This design was run with modified .lib files in place of the original ASAP7 PDK's. Gate delays, capacitances and power were changed (see the excerpt below), so these are not the results of the original ASAP7. The PDK's .lef, .gds and wire RC files are unchanged.

[config.mk]
export PLATFORM = asap7
export DESIGN_NAME = wave_integrator
export DESIGN_NICKNAME = d
export VERILOG_FILES = /design/src/rtl/wave_integrator.sv
export SDC_FILE = /design/constraint.sdc
export NUM_CORES = 1
export LEC_CHECK = 0
export CORE_MARGIN = 1
export CORE_UTILIZATION = 50
export CORNER = WC
export CTS_CLUSTER_SIZE = 25
export DETAILED_ROUTE_END_ITERATION = 16
export DONT_BUFFER_PORTS = 1
export MAX_ROUTING_LAYER = M5
export PLACE_DENSITY = 0.68
export SETUP_SLACK_MARGIN = 20.0
export SKIP_CTS_REPAIR_TIMING = 1
export SLEW_MARGIN = 20
export SYNTH_ARGS = -nofsm -noshare
export SYNTH_HDL_FRONTEND = slang
export SYNTH_SLANG_ARGS = --single-unit
export WC_NLDM_LIB_FILES = /design/modified/asap7sc7p5t_AO_RVT_SS_nldm_211120.lib /design/modified/asap7sc7p5t_INVBUF_RVT_SS_nldm_220122.lib /design/modified/asap7sc7p5t_OA_RVT_SS_nldm_211120.lib /design/modified/asap7sc7p5t_SIMPLE_RVT_SS_nldm_211120.lib /design/modified/asap7sc7p5t_SEQ_RVT_SS_nldm_220123.lib
[constraint.sdc]
# times in ps, capacitances in fF
create_clock -name clk_50M -period 590 [get_ports clk_50M]
set_input_delay 29.5 -clock clk_50M [delete_from_list [all_inputs] [get_ports clk_50M]]
set_output_delay 29.5 -clock clk_50M [all_outputs]
set_load 5 [all_outputs]
[src/rtl/wave_integrator.sv]
// wave_integrator: rebuilds a waveform from offset first-difference samples.
// A frame opens with a raw seed sample (frame_start). Each later sample is a
// difference d = x[n-1] - x[n] + OFFSET, so x[n] = x[n-1] - (d - OFFSET).
// Results are clamped to the unsigned sample range, and clamping is flagged
// until the next seed. After GAP_MAX idle cycles the frame closes.
module wave_integrator #(
    parameter int FIFO_WIDTH = 8,
    parameter int OFFSET     = 128,
    parameter int GAP_MAX    = 16
) (
    input  logic                  clk_50M,
    input  logic                  rst_n,
    input  logic                  valid,
    input  logic                  frame_start,
    input  logic [FIFO_WIDTH-1:0] diff_data,
    output logic [FIFO_WIDTH-1:0] wave_out,
    output logic                  output_valid,
    output logic                  sat_flag,
    output logic [15:0]           sample_count
);

    // Two guard bits cover the full range acc - (d - OFFSET) without overflow.
    localparam int XW = FIFO_WIDTH + 2;
    localparam int GW = $clog2(GAP_MAX + 1);
    localparam logic signed [XW-1:0] OFFSET_S = XW'(OFFSET);
    localparam logic signed [XW-1:0] MAX_S    = XW'((1 << FIFO_WIDTH) - 1);

    typedef enum logic {IDLE, RUN} state_t;

    state_t                  state_q, state_d;
    logic [FIFO_WIDTH-1:0]   acc_q, acc_d;
    logic [FIFO_WIDTH-1:0]   wave_q, wave_d;
    logic                    ov_q, ov_d;
    logic                    sat_q, sat_d;
    logic [15:0]             cnt_q, cnt_d;
    logic [GW-1:0]           gap_q, gap_d;

    logic signed [XW-1:0]    x_full;
    logic [FIFO_WIDTH-1:0]   x_clamp;
    logic                    clamped;

    // Integrate one difference sample and clamp it into [0, 2^FIFO_WIDTH-1].
    always_comb begin
        x_full  = $signed({2'b00, acc_q}) - $signed({2'b00, diff_data}) + OFFSET_S;
        x_clamp = x_full[FIFO_WIDTH-1:0];
        clamped = 1'b0;
        if (x_full[XW-1]) begin
            x_clamp = '0;
            clamped = 1'b1;
        end else if (x_full > MAX_S) begin
            x_clamp = '1;
            clamped = 1'b1;
        end
    end

    // Next-state logic: seeding (from either state), integration and gap timeout.
    always_comb begin
        state_d = state_q;
        acc_d   = acc_q;
        wave_d  = wave_q;
        ov_d    = 1'b0;
        sat_d   = sat_q;
        cnt_d   = cnt_q;
        gap_d   = gap_q;
        if (valid && frame_start) begin
            state_d = RUN;
            acc_d   = diff_data;
            wave_d  = diff_data;
            ov_d    = 1'b1;
            sat_d   = 1'b0;
            cnt_d   = 16'd1;
            gap_d   = '0;
        end else if (state_q == RUN) begin
            if (valid) begin
                gap_d  = '0;
                acc_d  = x_clamp;
                wave_d = x_clamp;
                ov_d   = 1'b1;
                if (clamped) sat_d = 1'b1;
                if (cnt_q != 16'hFFFF) cnt_d = cnt_q + 16'd1;
            end else if (gap_q == GW'(GAP_MAX - 1)) begin
                // This idle cycle is the GAP_MAX-th in a row: close the frame,
                // leaving wave/sat/count visible until the next seed.
                state_d = IDLE;
                gap_d   = '0;
            end else begin
                gap_d = gap_q + GW'(1);
            end
        end
    end

    // State and output registers with asynchronous clear.
    always_ff @(posedge clk_50M or negedge rst_n) begin
        if (!rst_n) begin
            state_q <= IDLE;
            acc_q   <= '0;
            wave_q  <= '0;
            ov_q    <= 1'b0;
            sat_q   <= 1'b0;
            cnt_q   <= '0;
            gap_q   <= '0;
        end else begin
            state_q <= state_d;
            acc_q   <= acc_d;
            wave_q  <= wave_d;
            ov_q    <= ov_d;
            sat_q   <= sat_d;
            cnt_q   <= cnt_d;
            gap_q   <= gap_d;
        end
    end

    assign wave_out     = wave_q;
    assign output_valid = ov_q;
    assign sat_flag     = sat_q;
    assign sample_count = cnt_q;

endmodule

[asap7_excerpts/config.mk]
# Excerpt of asap7/config.mk
# The design's config.mk overrides what is set with ?=.
export DONT_USE_CELLS          = *x1p*_ASAP7* *xp*_ASAP7*
export DONT_USE_CELLS          += SDF* ICG*
export IO_PLACER_H             ?= M4
export IO_PLACER_V             ?= M5
export PLACE_DENSITY ?= 0.60
export MIN_ROUTING_LAYER       ?= M2
export MIN_CLK_ROUTING_LAYER   ?= M4
export MAX_ROUTING_LAYER       ?= M7
[asap7_excerpts/tech.lef]
# Excerpt of asap7/lef/asap7_tech_1x_201209.lef
LAYER M1
  TYPE ROUTING ;
  DIRECTION VERTICAL ;
  PITCH 0.036 ;
  WIDTH 0.018 ;
END M1
LAYER M2
  TYPE ROUTING ;
  DIRECTION HORIZONTAL ;
  WIDTH 0.018 ;
  PITCH 0.045 0.036 ;
END M2
LAYER M3
  TYPE ROUTING ;
  DIRECTION VERTICAL ;
  PITCH 0.036 ;
  WIDTH 0.018 ;
END M3
LAYER M4
  TYPE ROUTING ;
  DIRECTION HORIZONTAL ;
  PITCH 0.048 ;
  WIDTH 0.024 ;
END M4
LAYER M5
  TYPE ROUTING ;
  DIRECTION VERTICAL ;
  PITCH 0.048 ;
  WIDTH 0.024 ;
END M5
LAYER M6
  TYPE ROUTING ;
  DIRECTION HORIZONTAL ;
  PITCH 0.064 ;
  WIDTH 0.032 ;
END M6
LAYER M7
  TYPE ROUTING ;
  DIRECTION VERTICAL ;
  PITCH 0.064 ;
  WIDTH 0.032 ;
  TYPE ROUTING ;
  DIRECTION VERTICAL ;
END M7
# Excerpt of asap7/lef/asap7sc7p5t_28_R_1x_220121a.lef
SITE asap7sc7p5t
  CLASS CORE ;
  SIZE 0.054 BY 0.270 ;
END asap7sc7p5t
[asap7_excerpts/setRC.tcl]
# Excerpt of asap7/setRC.tcl
# kohm/um and fF/um, for estimates until the routed wires are extracted.
set_layer_rc -layer M2 -resistance 4.62311E-02 -capacitance 1.84542E-01
set_layer_rc -layer M3 -resistance 3.63251E-02 -capacitance 1.53955E-01
set_layer_rc -layer M4 -resistance 2.03083E-02 -capacitance 1.89434E-01
set_layer_rc -layer M5 -resistance 1.93005E-02 -capacitance 1.71593E-01
set_layer_rc -layer M6 -resistance 1.18619E-02 -capacitance 1.76146E-01
set_layer_rc -layer M7 -resistance 1.25311E-02 -capacitance 1.47030E-01
set_wire_rc -signal -resistance 3.23151E-02 -capacitance 1.73323E-01
set_wire_rc -clock -resistance 5.13971E-02 -capacitance 1.44549E-01
[asap7_excerpts/modified/cells.lib]
/* modified .lib: these are not the original PDK's values */
/* An excerpt, not the whole library; the values are the modified ones that the flow read. It holds,
   for a selection of cell families, the type with the most total area after synthesis of the first
   run. Some cells of the worst setup path after synthesis of the first run are included. Some of
   that path's arcs have their delay table, with only the index points near the path's slews and
   loads. Where several tables fit an arc's edges, the slowest sets its delay; tables that set no
   delay on this path are left out. Further tables are examples, with their first few index points
   only. Units and nominal conditions, the same in each file, are given once. Other cells,
   attributes and tables are omitted. */
/* /design/modified/asap7sc7p5t_AO_RVT_SS_nldm_211120.lib (modified) */
library (asap7sc7p5t_AO_RVT_SS_nldm_211120) {
  delay_model : table_lookup;
  capacitive_load_unit (1,ff);
  leakage_power_unit : "1pW";
  time_unit : "1ps";
  voltage_unit : "1V";
  nom_voltage : 0.63;
  lu_table_template (delay_template_7x7_x1) {
    variable_1 : input_net_transition;
    variable_2 : total_output_net_capacitance;
  }
  cell (AO21x1_ASAP7_75t_R) {
    area : 0.08748;
    leakage_power () {
      value : 2313.58;
    }
    pin (Y) {
      direction : output;
      function : "(A1 * A2) + (B)";
      timing () {
        related_pin : "A1";
        timing_sense : positive_unate;
        timing_type : combinational;
        cell_rise (delay_template_7x7_x1) {
          index_1 ("5, 10");
          index_2 ("0.72, 1.44, 2.88");
          values ( \
            "14.7182, 17.8502, 23.6204", \
            "15.4714, 18.6052, 24.3746" \
          );
        }
      }
    }
    pin (A1) {
      direction : input;
      capacitance : 0.519651;
      rise_capacitance : 0.519651;
      fall_capacitance : 0.512131;
    }
    pin (A2) {
      direction : input;
      capacitance : 0.533535;
      rise_capacitance : 0.533294;
      fall_capacitance : 0.533535;
    }
    pin (B) {
      direction : input;
      capacitance : 0.534432;
      rise_capacitance : 0.530594;
      fall_capacitance : 0.534432;
    }
  }
}
/* /design/modified/asap7sc7p5t_INVBUF_RVT_SS_nldm_220122.lib (modified) */
library (asap7sc7p5t_INVBUF_RVT_SS_nldm_211120) {
  lu_table_template (delay_template_7x7_x1) {
    variable_1 : input_net_transition;
    variable_2 : total_output_net_capacitance;
  }
  power_lut_template (power_template_7x7_x1) {
    variable_1 : input_transition_time;
    variable_2 : total_output_net_capacitance;
  }
  cell (BUFx6f_ASAP7_75t_R) {
    area : 0.1458;
    leakage_power () {
      value : 7524.75;
    }
    pin (Y) {
      direction : output;
      function : "A";
      timing () {
        related_pin : "A";
        timing_sense : positive_unate;
        timing_type : combinational;
        cell_rise (delay_template_7x7_x1) {
          index_1 ("5, 10, 20");
          index_2 ("2.88, 5.76, 11.52");
          values ( \
            "12.3201, 14.5928, 18.6251", \
            "13.4612, 15.7726, 19.7713", \
            "15.6542, 17.9079, 21.9061" \
          );
        }
      }
    }
    pin (A) {
      direction : input;
      capacitance : 0.817045;
      rise_capacitance : 0.817045;
      fall_capacitance : 0.816155;
    }
  }
  cell (INVx1_ASAP7_75t_R) {
    area : 0.04374;
    leakage_power () {
      value : 579.87;
    }
    pin (Y) {
      direction : output;
      function : "!A";
      timing () {
        related_pin : "A";
        timing_sense : negative_unate;
        timing_type : combinational;
        cell_rise (delay_template_7x7_x1) {
          index_1 ("20, 40, 80, 160");
          index_2 ("2.88, 5.76, 11.52");
          values ( \
            "30.7814, 50.0886, 88.71", \
            "38.7511, 58.1141, 96.6182", \
            "52.4202, 74.0654, 112.689", \
            "70.6803, 101.032, 144.737" \
          );
        }
      }
      internal_power () {
        related_pin : "A";
        rise_power (power_template_7x7_x1) {
          index_1 ("5, 10");
          index_2 ("0.72, 1.44");
          values ( \
            "0.116972, 0.118777", \
            "0.113628, 0.116202" \
          );
        }
      }
    }
    pin (A) {
      direction : input;
      capacitance : 0.399349;
      rise_capacitance : 0.399349;
      fall_capacitance : 0.398897;
    }
  }
}
/* /design/modified/asap7sc7p5t_OA_RVT_SS_nldm_211120.lib (modified) */
library (asap7sc7p5t_OA_RVT_SS_nldm_211120) {
  lu_table_template (delay_template_7x7_x1) {
    variable_1 : input_net_transition;
    variable_2 : total_output_net_capacitance;
  }
  cell (OA21x2_ASAP7_75t_R) {
    area : 0.10206;
    leakage_power () {
      value : 2320.98;
    }
    pin (Y) {
      direction : output;
      function : "(A1 * B) + (A2 * B)";
      timing () {
        related_pin : "A2";
        timing_sense : positive_unate;
        timing_type : combinational;
        cell_rise (delay_template_7x7_x1) {
          index_1 ("10, 20");
          index_2 ("1.44, 2.88, 5.76");
          values ( \
            "22.7306, 26.9681, 34.3569", \
            "25.1298, 29.3242, 36.6994" \
          );
        }
      }
    }
    pin (A1) {
      direction : input;
      capacitance : 0.502745;
      rise_capacitance : 0.498164;
      fall_capacitance : 0.502745;
    }
    pin (A2) {
      direction : input;
      capacitance : 0.532066;
      rise_capacitance : 0.532066;
      fall_capacitance : 0.531302;
    }
    pin (B) {
      direction : input;
      capacitance : 0.520976;
      rise_capacitance : 0.520976;
      fall_capacitance : 0.515036;
    }
  }
}
/* /design/modified/asap7sc7p5t_SIMPLE_RVT_SS_nldm_211120.lib (modified) */
library (asap7sc7p5t_SIMPLE_RVT_SS_nldm_211120) {
  lu_table_template (delay_template_7x7_x1) {
    variable_1 : input_net_transition;
    variable_2 : total_output_net_capacitance;
  }
  power_lut_template (power_template_7x7_x1) {
    variable_1 : input_transition_time;
    variable_2 : total_output_net_capacitance;
  }
  cell (AND2x2_ASAP7_75t_R) {
    area : 0.08748;
    leakage_power () {
      value : 3071.51;
    }
    pin (Y) {
      direction : output;
      function : "(A * B)";
      timing () {
        related_pin : "A";
        timing_sense : positive_unate;
        timing_type : combinational;
        cell_rise (delay_template_7x7_x1) {
          index_1 ("5, 10, 20");
          index_2 ("1.44, 2.88");
          values ( \
            "21.2487, 25.5093", \
            "22.3195, 26.578", \
            "24.2866, 28.5318" \
          );
        }
      }
    }
    pin (A) {
      direction : input;
      capacitance : 0.420646;
      rise_capacitance : 0.420646;
      fall_capacitance : 0.410925;
    }
    pin (B) {
      direction : input;
      capacitance : 0.460965;
      rise_capacitance : 0.460495;
      fall_capacitance : 0.460965;
    }
  }
  cell (MAJx2_ASAP7_75t_R) {
    area : 0.13122;
    leakage_power () {
      value : 2529.21;
    }
    pin (Y) {
      direction : output;
      function : "(A * B) + (A * C) + (B * C)";
      timing () {
        related_pin : "B";
        timing_sense : positive_unate;
        timing_type : combinational;
        when : "(!A * C)";
        cell_rise (delay_template_7x7_x1) {
          index_1 ("40, 80");
          index_2 ("1.44, 2.88");
          values ( \
            "47.9303, 53.9673", \
            "59.3343, 65.4783" \
          );
        }
      }
    }
    pin (A) {
      direction : input;
      capacitance : 0.528086;
      rise_capacitance : 0.527814;
      fall_capacitance : 0.528086;
    }
    pin (B) {
      direction : input;
      capacitance : 0.993918;
      rise_capacitance : 0.985938;
      fall_capacitance : 0.993918;
    }
    pin (C) {
      direction : input;
      capacitance : 0.83849;
      rise_capacitance : 0.83849;
      fall_capacitance : 0.836868;
    }
  }
  cell (NAND2x1_ASAP7_75t_R) {
    area : 0.08748;
    leakage_power () {
      value : 1152.49;
    }
    pin (Y) {
      direction : output;
      function : "(!A) + (!B)";
      timing () {
        related_pin : "B";
        timing_sense : negative_unate;
        timing_type : combinational;
        cell_rise (delay_template_7x7_x1) {
          index_1 ("10, 20");
          index_2 ("2.88, 5.76, 11.52");
          values ( \
            "26.9448, 44.5971, 79.6368", \
            "30.2736, 48.0296, 83.0641" \
          );
        }
      }
    }
    pin (A) {
      direction : input;
      capacitance : 0.869405;
      rise_capacitance : 0.869405;
      fall_capacitance : 0.838875;
    }
    pin (B) {
      direction : input;
      capacitance : 0.868977;
      rise_capacitance : 0.868891;
      fall_capacitance : 0.868977;
    }
  }
  cell (NOR2x1_ASAP7_75t_R) {
    area : 0.08748;
    leakage_power () {
      value : 1095.55;
    }
    pin (Y) {
      direction : output;
      function : "(!A * !B)";
      timing () {
        related_pin : "A";
        timing_sense : negative_unate;
        timing_type : combinational;
        cell_rise (delay_template_7x7_x1) {
          index_1 ("5, 10, 20");
          index_2 ("0.72, 1.44");
          values ( \
            "10.4585, 13.9461", \
            "11.6826, 15.196", \
            "13.8017, 17.3413" \
          );
        }
      }
    }
    pin (A) {
      direction : input;
      capacitance : 0.911999;
      rise_capacitance : 0.885699;
      fall_capacitance : 0.911999;
    }
    pin (B) {
      direction : input;
      capacitance : 0.926984;
      rise_capacitance : 0.926984;
      fall_capacitance : 0.925313;
    }
  }
  cell (OR3x1_ASAP7_75t_R) {
    area : 0.08748;
    leakage_power () {
      value : 1442.09;
    }
    pin (Y) {
      direction : output;
      function : "(A) + (B) + (C)";
      timing () {
        related_pin : "B";
        timing_sense : positive_unate;
        timing_type : combinational;
        cell_fall (delay_template_7x7_x1) {
          index_1 ("10, 20, 40");
          index_2 ("0.72, 1.44");
          values ( \
            "28.2864, 31.8708", \
            "29.6526, 33.2406", \
            "32.4817, 36.0792" \
          );
        }
      }
    }
    pin (A) {
      direction : input;
      capacitance : 0.433851;
      rise_capacitance : 0.433851;
      fall_capacitance : 0.433267;
    }
    pin (B) {
      direction : input;
      capacitance : 0.403613;
      rise_capacitance : 0.398404;
      fall_capacitance : 0.403613;
    }
    pin (C) {
      direction : input;
      capacitance : 0.404025;
      rise_capacitance : 0.396967;
      fall_capacitance : 0.404025;
    }
  }
  cell (TIEHIx1_ASAP7_75t_R) {
    area : 0.04374;
    leakage_power () {
      value : 0.914101;
    }
    pin (H) {
      direction : output;
      function : "1";
    }
  }
  cell (XNOR2x2_ASAP7_75t_R) {
    area : 0.16038;
    leakage_power () {
      value : 3017.56;
    }
    pin (Y) {
      direction : output;
      function : "(A * B) + (!A * !B)";
      timing () {
        related_pin : "A";
        timing_sense : positive_unate;
        timing_type : combinational;
        when : "B";
        cell_rise (delay_template_7x7_x1) {
          index_1 ("5, 10, 20");
          index_2 ("1.44, 2.88, 5.76");
          values ( \
            "29.9701, 35.5011, 45.0577", \
            "31.2139, 36.7468, 46.3043", \
            "33.6653, 39.1881, 48.7486" \
          );
        }
      }
      internal_power () {
        related_pin : "B";
        when : "!A";
        rise_power (power_template_7x7_x1) {
          index_1 ("5, 10, 20");
          index_2 ("1.44, 2.88");
          values ( \
            "0.436473, 0.442701", \
            "0.432479, 0.438575", \
            "0.428539, 0.434671" \
          );
        }
      }
    }
    pin (A) {
      direction : input;
      capacitance : 0.622512;
      rise_capacitance : 0.62195;
      fall_capacitance : 0.622512;
    }
    pin (B) {
      direction : input;
      capacitance : 0.592566;
      rise_capacitance : 0.592566;
      fall_capacitance : 0.533817;
    }
  }
}
/* /design/modified/asap7sc7p5t_SEQ_RVT_SS_nldm_220123.lib (modified) */
library (asap7sc7p5t_SEQ_RVT_SS_nldm_220123) {
  lu_table_template (delay_template_7x7) {
    variable_1 : input_net_transition;
    variable_2 : total_output_net_capacitance;
  }
  power_lut_template (passive_power_template_7x1) {
    variable_1 : input_transition_time;
  }
  cell (DFFASRHQNx1_ASAP7_75t_R) {
    area : 0.37908;
    leakage_power () {
      value : 3684.04;
    }
    pin (QN) {
      direction : output;
      function : "IQN";
      timing () {
        related_pin : "CLK";
        timing_sense : non_unate;
        timing_type : rising_edge;
        cell_fall (delay_template_7x7) {
          index_1 ("5, 10, 20");
          index_2 ("1.44, 2.88, 5.76");
          values ( \
            "73.5527, 85.1931, 102.044", \
            "75.0723, 86.715, 103.555", \
            "78.0884, 89.7351, 106.582" \
          );
        }
      }
    }
    pin (CLK) {
      direction : input;
      capacitance : 0.368885;
      rise_capacitance : 0.368885;
      fall_capacitance : 0.368387;
      internal_power () {
        when : "(!D * !RESETN * !SETN * !QN)";
        rise_power (passive_power_template_7x1) {
          index_1 ("5, 10, 20");
          values ( \
            "0.265335, 0.26337, 0.260258" \
          );
        }
      }
    }
    pin (D) {
      direction : input;
      capacitance : 0.448639;
      rise_capacitance : 0.448639;
      fall_capacitance : 0.443439;
    }
    pin (RESETN) {
      direction : input;
      capacitance : 0.598421;
      rise_capacitance : 0.598421;
      fall_capacitance : 0.595906;
    }
    pin (SETN) {
      direction : input;
      capacitance : 0.872448;
      rise_capacitance : 0.872448;
      fall_capacitance : 0.872015;
    }
    ff (IQN,IQNN) {
      clear : "!SETN";
      clocked_on : "CLK";
      next_state : "!D";
      preset : "!RESETN";
    }
  }
}
(results with the modified .lib)
=== After elaboration in Yosys (flattened, before gate mapping) ===
Index checks and enable logic that the tools add are counted.

* Mux-type cells: 26
* Equality and inequality tests: 2
* Add/sub/neg operators: 4
* Reductions and logical operators: 8
* Order comparisons: 1

{| class="wikitable"
|+ Operator list
! cell !! number
|-
| $mux 16 || 4
|-
| $mux 8 || 5
|-
| $mux 5 || 4
|-
| $add 16x1->16 const B || 1
|-
| $ne 16x16->1 const B || 1
|-
| $mux 1 || 13
|-
| $add 9x9->10 const B || 1
|-
| $gt 10x9->1 const B || 1
|-
| $sub 8x8->9 || 1
|-
| $reduce_bool 2->1 || 4
|-
| $reduce_and 3->1 || 2
|-
| $add 5x1->5 const B || 1
|-
| $eq 5x4->1 const B || 1
|-
| $reduce_and 2->1 || 1
|-
| $logic_and 1x1->1 || 1
|}

* Word-level logic and storage cells: 47
* Input bits: 12
* Register bits after elaboration: 32

=== Longest topological paths before layout ===
Gate-level depths: netlist of the first run.

* Depth after elaboration: 9
* Depth in mapped cells: 9
* Depth with buffers taken out: 8

=== Worst setup path after synthesis of the first run ===
Ideal clock, no wire load.

* Path type: flip-flop to flip-flop
* Start point: reg wave_out[1] (netlist name)
* End point: reg wave_q[1], in the netlist wave_out[1]
* Setup time: 26.9 ps
* Required time: 563.1 ps
* Setup slack: 135.3 ps
* Period minus slack after synthesis: 454.7 ps
* Arrival time: 427.8 ps
* Stages on the path, launching flop included: 9
* Cell sequence: DFFASRHQNx1 -> INVx1 -> FAx1 -> MAJx2 -> OA21x2 -> OR3x1 -> NAND2x1 -> MAJx2 -> OA21x2

{| class="wikitable"
|+ RTL lines
! item !! line !! text
|-
| end signal: assignment || 105 || <nowiki>wave_q <= wave_d;</nowiki>
|-
| end: declaration || 32 || <nowiki>logic [FIFO_WIDTH-1:0] wave_q, wave_d;</nowiki>
|}

=== Cells and area after synthesis of the first run, for the excerpt's cell types ===
{| class="wikitable"
|+ Instances and area
! cell type !! number !! total area (um^2)
|-
| DFFASRHQNx1 || 32 || 12.131
|-
| XNOR2x2 || 11 || 1.764
|-
| INVx1 || 40 || 1.750
|-
| AND2x2 || 14 || 1.225
|-
| MAJx2 || 9 || 1.181
|-
| AO21x1 || 13 || 1.137
|-
| NAND2x1 || 11 || 0.962
|-
| OA21x2 || 9 || 0.919
|-
| OR3x1 || 9 || 0.787
|-
| BUFx6f || 4 || 0.583
|-
| NOR2x1 || 4 || 0.350
|-
| TIEHIx1 || 1 || 0.044
|-
| other types (31) || 84 || 10.498
|-
| all cells || 241 || 33.330
|}

=== Worst setup path after synthesis of the first run, arc by arc ===
Ideal clock, no wire load.

* Path type: flip-flop to flip-flop
* Clock arrival at the launching flip-flop: 0.0 ps

{| class="wikitable"
|+ Arc by arc
! cell type !! arc !! transitions !! slew at the input (ps) !! output load (fF) !! cell delay (ps) !! output arrival (ps)
|-
| DFFASRHQNx1 || CLK -> QN || rise -> fall || 0.0 || 2.05 || 76.9 || 76.9
|-
| INVx1 || A -> Y || fall -> rise || 42.1 || 6.75 || 65.5 || 142.5
|-
| FAx1 || B -> CON || rise -> fall || 106.0 || 1.37 || 59.8 || 202.2
|-
| MAJx2 || C -> Y || fall -> fall || 65.1 || 1.37 || 57.8 || 260.1
|-
| OA21x2 || A2 -> Y || fall -> fall || 19.7 || 2.12 || 31.2 || 291.2
|-
| OR3x1 || B -> Y || fall -> fall || 15.5 || 0.87 || 29.8 || 321.0
|-
| NAND2x1 || B -> Y || fall -> rise || 13.2 || 3.98 || 34.8 || 355.8
|-
| MAJx2 || B -> Y || rise -> rise || 63.8 || 0.53 || 50.9 || 406.7
|-
| OA21x2 || A2 -> Y || rise -> rise || 15.4 || 0.45 || 21.1 || 427.8
|}

* Arrival time: 427.8 ps
* Required time: 563.1 ps
* Setup slack: 135.3 ps

(results with the modified .lib)
==> results.cfg, run 1 <==
[die]
die_h_um = 10.2
die-area_um2 = 103
initial_core_util_pct = 52.6
fp-row-count = 29
ioPinCount = 38
die_x_um = 10.2
coreArea_um2 = 63.4

[drt]
wl_m2_um = 234
route.detailed.drc = 0
wl_per_cell_um = 1.81
wl_um = 589
vias = 2205
ant_nets = 0
drtPass1Iterations = 4
m3_length_um = 267
dr_wl_m4_um = 57
drt-initial-drc-count = 41
vias_per_cell = 6.76

[run_status]
status = finished with violations
violations = negative hold slack

[yosys]
ys_seq_area_share_pct = 36.4
yosys_register_bits = 32
ys_types = 43
syn_area_per_cell_um2 = 0.138
yosysWarningCount = 1
netlist_area_um2 = 33.3
postSynthCellCount = 241

[global_route]
grt_first_pass_wirelength_um = 941
grt_pass1_vias = 1950
grt_max_degree = 33
grt.total_usage_pct = 9.51
grt_overflow = 0

[cells_and_area]
final_area_um2 = 35.6
drive_gt1_share_pct = 30.6
areaGrowthSynthToFinish_pct = 6.78
insertedDiodeCount = 0
multi_input_area_um2 = 17.7
n_fill_cell = 355
ff_latch_area_um2 = 12.1
final_cell_mix = 40 x INVx1, 32 x DFFASRHQNx1, 32 x TIEHIx1
final_cell_count_no_fill = 326
layout_commonest_cell = INVx1
layout.nets = 281

[critical_path]
path_class = flip-flop to flip-flop
critPathArrivalTime_ps = 504
cp-start-kind = flip-flop
critPathMaxFanout = 7
endpoint_kind = flip-flop
required_ps = 610

[clock_network]
clkLatencyLatePin_ps = 41
cts_tree = built
clockBufferDepth = 2
clkTransAtPathRegs_ps = 27
clock_sinks = 32
htree_num_levels = 2
root_buffer = BUFx2
numCtsBuffers = 5

[min_path]
hold_class = primary input to asynchronous set/reset pin

[pwr]
fin_total_pwr_uw = 237
p_int_uw = 153
clkPwrFrac_pct = 11.8
p_sw_share_pct = 35.3
combPwrFrac_pct = 57.1
p_sw_uw = 83.5
ir_worst_vdd_mv = 1.80
power.density_nw_per_um2 = 6650
p_leak_uw = 0.336
p_seq_share_pct = 31.2

[place]
port_buffers = 0
post-dp-hpwl_um = 438
place_inst = 315
detailed_place.area_um2 = 34.8
place_congestion = 0.555

[timing]
period_share_pct = 82.1
fin_worst_skew_ps = 4.44
maxSlewHeadroom_pct = 37.5
drv_slew = 0
hold-worst-slack_ps = -1.24
fin_crit_ps = 484
fin_tns_setup_ps = 0
hold_violations = 4
max_freq_mhz = 2070
worstMarginPinSlew_ps = 200
setup_viol = 0
rsz0062_at_grt = no

[flow_run]
drv_cap = 0
==> area by class of cell <==
type	instances	area share [%]
sequential	32	34.1
clock buffer	5	1.02
clock inverter	2	0.328
tap	58	4.75
inverter	42	5.28
timing repair buffer	4	0.819
tie	32	3.93
multi-input combinational	151	49.8
==> synthesized netlist by cell type <==
cell	n	share of area (%)
XNOR2x1	4	2.1
OA222x2	1	0.52
OA211x2	4	1.4
OR3x1	9	2.4
INVx3	1	0.22
AND2x2	14	3.7
NAND3x1	1	0.48
FAx1	1	0.61
OR2x4	1	0.35
BUFx4f	1	0.35
AOI221x1	1	0.61
INVx1	40	5.2
OA22x2	3	1.3
OR5x1	3	1.0
AND3x1	9	2.4
OAI21x1	5	1.7
AO221x1	1	0.44
AO222x2	1	0.52
TIEHIx1	1	0.13
BUFx5	3	1.0
NOR2x1	4	1.0
DFFASRHQNx1	32	36
OA31x2	1	0.66
XOR2x2	6	2.9
OA21x2	9	2.8
MAJx2	9	3.5
AO21x1	13	3.4
OR2x2	5	1.3
AOI21x1	3	1.0
INVx2	1	0.17
XNOR2x2	11	5.3
AO211x2	2	1.4
AOI211x1	4	2.1
OR4x2	1	0.35
BUFx2	7	1.5
AND4x1	2	0.61
BUFx6f	4	1.7
AND5x1	1	0.35
NAND2x1	11	2.9
OR4x1	5	1.5
AO32x1	3	1.0
AO221x2	1	0.48
OAI22x1	2	0.87
==> metal layers <==
layer,part of all wire [%],GRT usage [%]
M2,40,17.2
M3,45,13.4
M4,9.7,2.94
M5,5.1,2.35
M6,0,-
M7,0,-
==> flip-flops by register name, indices dropped and copies added (netlist names) <==
signal	cells
output_valid	1
state_q	1
sample_count	16
sat_flag	1
gap_q	5
wave_out	8
==> logic make-up after synthesis <==
family | after synthesis | synth area share [%]
compound gates | 54 | 20.3
xor+xnor | 21 | 10.3
fa+ha+maj | 10 | 4.16
buf+inv | 57 | 10.3
flops | 32 | 36.4
other cells | 1 | 0.131
simple gates | 66 | 18.4
==> metrics by stage <==
stage,util [%],hold slack [ps],setup WS [ps]
floorplan,-,6.34,135
detailed placement,54.9,7.21,107
finish,56.1,-1.24,106
global placement,54.9,7.52,112
global route,56.1,1.16,84.7
CTS,55.7,-41.2,104
==> worst max-delay path, stage by stage, from the launching register on <==
cell,delay [ps]
DFFASRHQNx1,88
INVx1,69
FAx1,65
MAJx2,59
OA21x2,32
OR3x1,30
NAND2x1,41
MAJx2,55
OA21x2,22
==> path summary, 6_finish.rpt <==
kind,start,end,slack (ps),cells past startpoint
worst min-delay path,rst_n,gap_q[1],-1,1
min in group clk_50M,valid,gap_q[1],4,3
max in group asynchronous,rst_n,sample_count[12],559,1
worst max-delay path,wave_out[1],wave_out[1],106,8
worst min register to register,gap_q[4],gap_q[4],61,1
worst max register to register,wave_out[1],wave_out[1],106,8
==> power groups by stage <==
stage               combinational (uW)  clock [uW]  sequential [uW]
floorplan                          139           0             70.2
global placement                   133           0             74.8
detailed placement                 133           0             74.7
CTS                                134        28.5             73.7
global route                       141        29.8             74.7
finish                             135        27.8             73.8
Power figures use the tool's default switching activity.
==> inputs of run 2 (changes only) <==
--- a/config.mk
+++ b/config.mk
@@ -12,7 +12,7 @@
 export DETAILED_ROUTE_END_ITERATION = 16
 export DONT_BUFFER_PORTS = 1
 export MAX_ROUTING_LAYER = M5
-export PLACE_DENSITY = 0.68
+export PLACE_DENSITY = 0.7
 export SETUP_SLACK_MARGIN = 20.0
 export SKIP_CTS_REPAIR_TIMING = 1
 export SLEW_MARGIN = 20
==> constraint.sdc (replaced) <==
# times in ps, capacitances in fF
create_clock -name clk_50M -period 395 [get_ports clk_50M]
set_input_delay 19.75 -clock clk_50M [delete_from_list [all_inputs] [get_ports clk_50M]]
set_output_delay 19.75 -clock clk_50M [all_outputs]
set_load 5 [all_outputs]
(results with the modified .lib)
==> run 2 against run 1 <==
Compared with the run above: the run now ends clean; die area unchanged; non-clock buffer count increased by 19; clock-buffer cell count unchanged; utilization increased by 3.7 points; cell area increased by 6.6%; register-to-register slack got worse by 100 ps; sequential cell count unchanged; combinational power increased by 88%; wire length increased by 4.1%; critical endpoint is now wave_out[4]; highest routed layer unchanged.
==> results.cfg, run 2 (same netlist as run 1, synthesis figures left out) <==
[pwr]
combPwrFrac_pct = 63.0
ir_worst_vdd_mv = 2.85
fin_total_pwr_uw = 403
p_int_uw = 271
p_leak_uw = 0.397
p_seq_share_pct = 26.3
clkPwrFrac_pct = 10.7
p_sw_uw = 132
power.density_nw_per_um2 = 10600
p_sw_share_pct = 32.7

[critical_path]
critPathMaxFanout = 7
cp-start-kind = flip-flop
reg2reg_from = wave_out[0]
path_class = flip-flop to flip-flop
endpoint_kind = flip-flop
startpoint = wave_out[0]
critPathArrivalTime_ps = 410
required_ps = 411

[timing]
rsz0062_at_grt = yes
maxSlewHeadroom_pct = 62.6
setup_viol = 0
drv_slew = 0
fin_crit_ps = 394
max_freq_mhz = 2540
worstMarginPinSlew_ps = 120
hold_violations = 0
fin_worst_skew_ps = 3.58
period_share_pct = 99.7
timing.final.ws_setup_ps = 1.35

[clock_network]
clockBufferDepth = 2
cts_tree = built
numCtsBuffers = 5
clkTransAtPathRegs_ps = 25
root_buffer = BUFx2
clock_sinks = 32
htree_num_levels = 2
clkLatencyLatePin_ps = 40

[die]
die_h_um = 10.2
ioPinCount = 38
coreArea_um2 = 63.4
die-area_um2 = 103
initial_core_util_pct = 52.6
fp-row-count = 29
die_x_um = 10.2

[cells_and_area]
areaGrowthSynthToFinish_pct = 13.9
final_area_um2 = 38.0
final_cell_mix = 39 x INVx1, 32 x DFFASRHQNx1, 32 x TIEHIx1
layout_commonest_cell = INVx1
drive_gt1_share_pct = 36.1
layout.nets = 300
ff_latch_area_um2 = 12.1
largest_reg_flops = 16
insertedDiodeCount = 0
n_fill_cell = 337
multi_input_area_um2 = 17.8
final_cell_count_no_fill = 346
final_util_pct = 59.8

[place]
dp_worst_setup_slack_ps = 10.6
place_inst = 324
place_congestion = 0.560
post-dp-hpwl_um = 447
port_buffers = 0
detailed_place.area_um2 = 36.2

[flow_run]
drv_cap = 0

[global_route]
grt_first_pass_wirelength_um = 966
grt.total_usage_pct = 9.66
grt_max_degree = 33
grt_pass1_vias = 2045
grt_overflow = 0

[min_path]
hold_class = primary input to asynchronous set/reset pin

[drt]
wl_per_cell_um = 1.77
vias_per_cell = 6.65
wl_um = 613
dr_wl_m4_um = 75
vias = 2302
wl_m2_um = 220
drt-initial-drc-count = 19
ant_nets = 0
drtPass1Iterations = 2
route.detailed.drc = 0
m3_length_um = 289

[run_status]
status = completed
run 2: worst max-delay path: stages (launching register included):
cell and delay (ps):
DFFASRHQNx1 83, NAND2x1 38, FAx1 39, MAJx2 53
OA21x2 32, OR3x1 34, NAND2x2 29, MAJx2 41
OA21x2 21
run 2: power by group through the flow:
| stage | Sequential (uW) | Combinational, uW | Clock (uW) |
|---|---|---|---|
| final | 106 | 254 | 43.1 |
| after global routing | 107 | 262 | 46.8 |
| after CTS | 106 | 241 | 44.3 |
| after detailed placement | 107 | 240 | 0 |
| after global placement | 107 | 240 | 0 |
| after floorplan | 105 | 209 | 0 |
run 2: metrics by stage:
step	hold WS (ps)	setup TNS (ps)
finish	1.99	0
global route	1.48	-26.1
CTS	-50.3	0
detailed placement	-2.42	0
global placement	-2.28	0
floorplan	-3.41	0
run 2: area by class of cell:
class | instances | share of cell area [%]
well taps | 58 | 4.46
clock buffers | 5 | 0.960
repair buffers | 23 | 6.53
clock inverters | 3 | 0.538
tie cells | 32 | 3.69
multi-input cells | 151 | 46.8
inverters | 42 | 5.03
flip-flops and latches | 32 | 32.0
run 2: final timing paths:
check / end / slack (ps) / depth (start not counted)
max: wave_out[4] / 1 / 8
min: output_valid / 2 / 2
max reg2reg: wave_out[4] / 1 / 8
min reg2reg: gap_q[4] / 61 / 1
max in group asynchronous: sample_count[14] / 363 / 2
min in group clk_50M: wave_out[6] / 4 / 4
run 2: per-layer routing:
layer  track usage [%]  part of all wire, %
M5                2.35                  4.4
M3                14.2                   47
M2                16.6                   36
M6                   -                    0
M4                3.18                   12
M7                   -                    0
==> inputs of run 3 (changes only) <==
--- a/config.mk
+++ b/config.mk
@@ -6,13 +6,13 @@
 export NUM_CORES = 1
 export LEC_CHECK = 0
 export CORE_MARGIN = 1
-export CORE_UTILIZATION = 50
+export CORE_UTILIZATION = 40
 export CORNER = WC
 export CTS_CLUSTER_SIZE = 25
 export DETAILED_ROUTE_END_ITERATION = 16
 export DONT_BUFFER_PORTS = 1
 export MAX_ROUTING_LAYER = M5
-export PLACE_DENSITY = 0.7
+export RECOVER_POWER = 25
 export SETUP_SLACK_MARGIN = 20.0
 export SKIP_CTS_REPAIR_TIMING = 1
 export SLEW_MARGIN = 20
(results with the modified .lib)
==> run 3 against run 2 <==
Compared with the run above: setup slack gained 5.4 ps; register-to-register slack gained 5 ps; critical path depth is the same; clock power grew 4%; via count grew 1.3%; clock-buffer cell count is the same; sequential power is essentially flat; worst hold slack gained 1.0 ps; die area grew 20%; cell count grew 2.6%; largest cell class unchanged.
==> results.cfg, run 3 (same netlist as run 1, synthesis figures left out) <==
[critical_path]
path_buf_inv = 0
crit_family = adder cells
path_depth = 8
r2r_end = wave_out[1]
critPathArrivalTime_ps = 409
crit_path_cell_trace = NAND2x1 -> FAx1 -> MAJx2 -> OA21x2 -> OR3x1 -> NAND2x2 -> MAJx2 -> OA21x2
startpoint = wave_out[0]
cp_slowest_cell = DFFASRHQNx1
endpoint = wave_out[1]
required_ps = 416
r2r_slack_ps = 7
path_class = flip-flop to flip-flop
cp-start-kind = flip-flop
reg2reg_from = wave_out[0]
endpoint_kind = flip-flop
max_stage_delay_ps = 84
critPathMaxFanout = 7
r2r_cells = 8

[place]
dp_worst_setup_slack_ps = 7.52
place_congestion = 0.566
detailed_place.area_um2 = 36.3
post-dp-hpwl_um = 470
port_buffers = 0

[run_status]
status = completed

[drt]
m3_length_um = 302
top_layer = M5
wl_m2_um = 279
dr_wl_m4_um = 51
vias = 2332
vias_per_cell = 6.57
wl_um = 659
ant_nets = 0
route.detailed.drc = 0
drt-initial-drc-count = 40
wl_per_cell_um = 1.86
drtPass1Iterations = 2

[die]
fp-row-count = 33
initial_core_util_pct = 41.2
coreArea_um2 = 80.8
die_h_um = 11.1
ioPinCount = 38
die_x_um = 11.1
die-area_um2 = 124

[timing]
maxSlewHeadroom_pct = 63.2
fin_crit_ps = 388
timing.final.ws_setup_ps = 6.75
fin_worst_skew_ps = 4.70
max_freq_mhz = 2580
setup_viol = 0
hold_violations = 0
worstMarginPinSlew_ps = 118
drv_slew = 0
rsz0062_at_grt = yes
period_share_pct = 98.3

[cells_and_area]
final_area_um2 = 38.2
layout.nets = 301
final_cell_mix = 39 x INVx1, 32 x DFFASRHQNx1, 32 x TIEHIx1
insertedDiodeCount = 0
ff_latch_area_um2 = 12.1
areaGrowthSynthToFinish_pct = 14.6
multi_input_area_um2 = 17.8
n_fill_cell = 468
layout_commonest_cell = INVx1
largest_reg_flops = 16
drive_gt1_share_pct = 36.3

[clock_network]
clkLatencyLatePin_ps = 41
htree_num_levels = 2
clock_sinks = 32
root_buffer = BUFx2
clkTransAtPathRegs_ps = 28
cts_tree = built
numCtsBuffers = 5
clockBufferDepth = 2

[global_route]
grt_first_pass_wirelength_um = 986
grt_overflow = 0
grt_max_degree = 33
grt.total_usage_pct = 8.20
grt_pass1_vias = 2020

[pwr]
p_leak_uw = 0.402
p_sw_share_pct = 33.5
fin_total_pwr_uw = 395
ir_worst_vdd_mv = 3.36
p_int_uw = 262
power.density_nw_per_um2 = 10300
p_seq_share_pct = 27.7
clkPwrFrac_pct = 11.4
p_sw_uw = 132
combPwrFrac_pct = 61.0

[min_path]
hold_class = primary input to asynchronous set/reset pin

[flow_run]
drv_cap = 0
==> run 3: cell count changes in the layout (fill, tap and decap cells not counted) <==
cell	before	now
INVx2	3	2
BUFx6f	11	10
INVx4	1	0
BUFx2	17	19
INVx3	2	4
==> run 3: how the worst min path moves through the flow <==
stage / cells past startpoint / start / slack [ps] / end
after floorplan: 0 / rst_n / -3 / gap_q[0]
after detailed placement: 0 / rst_n / -2 / sample_count[5]
final: 2 / rst_n / 3 / sample_count[8]
after global routing: 2 / valid / 0.6 / wave_out[0]
after CTS: 0 / rst_n / -52 / sample_count[8]
after global placement: 0 / rst_n / -2 / sample_count[5]
==> run 3: final cells by class <==
class	instances	share of cell area [%]
clock inverters	3	0.535
tie cells	32	3.67
multi-input cells	151	46.5
repair buffers	24	6.49
well taps	66	5.04
clock buffers	5	0.955
inverters	42	5.00
flip-flops and latches	32	31.8
==> run 3: worst register-to-register path: cells and delay by family (launching register included) <==
kind / cells / stage delay, ps
adder cells (fa/ha/maj): 3 / 133
AND/OR/NAND/NOR: 3 / 97
flip-flops: 1 / 84
AO/OA/AOI/OAI: 2 / 53
==> run 3: power groups by stage <==
stage	logic (uW)	clock network (uW)	registers, uW
finish	241	44.8	109
global route	249	48.3	111
CTS	229	46.1	109
detailed placement	228	0	111
global placement	227	0	111
floorplan	209	0	105
==> run 3: metal layers <==
| layer | GRT usage, % | vias up |
|---|---|---|
| M7 | - | - |
| M6 | - | 0 |
| M5 | 1.93 | 0 |
| M4 | 2.87 | 27 |
| M3 | 12.2 | 91 |
| M2 | 13.8 | 1353 |
| M1 | - | 861 |
==> run 3: metrics by stage <==
step	utilization (%)	hold WS (ps)	std cells	TNS, ps
2_1_floorplan	-	-3.41	272	0
4_1_cts	45.6	-52.5	339	0
3_5_place_dp	44.9	-2.44	331	0
6_report	47.2	3.04	355	0
3_3_place_gp	44.9	-2.34	331	0
5_1_grt	47.2	0.640	355	-18.8
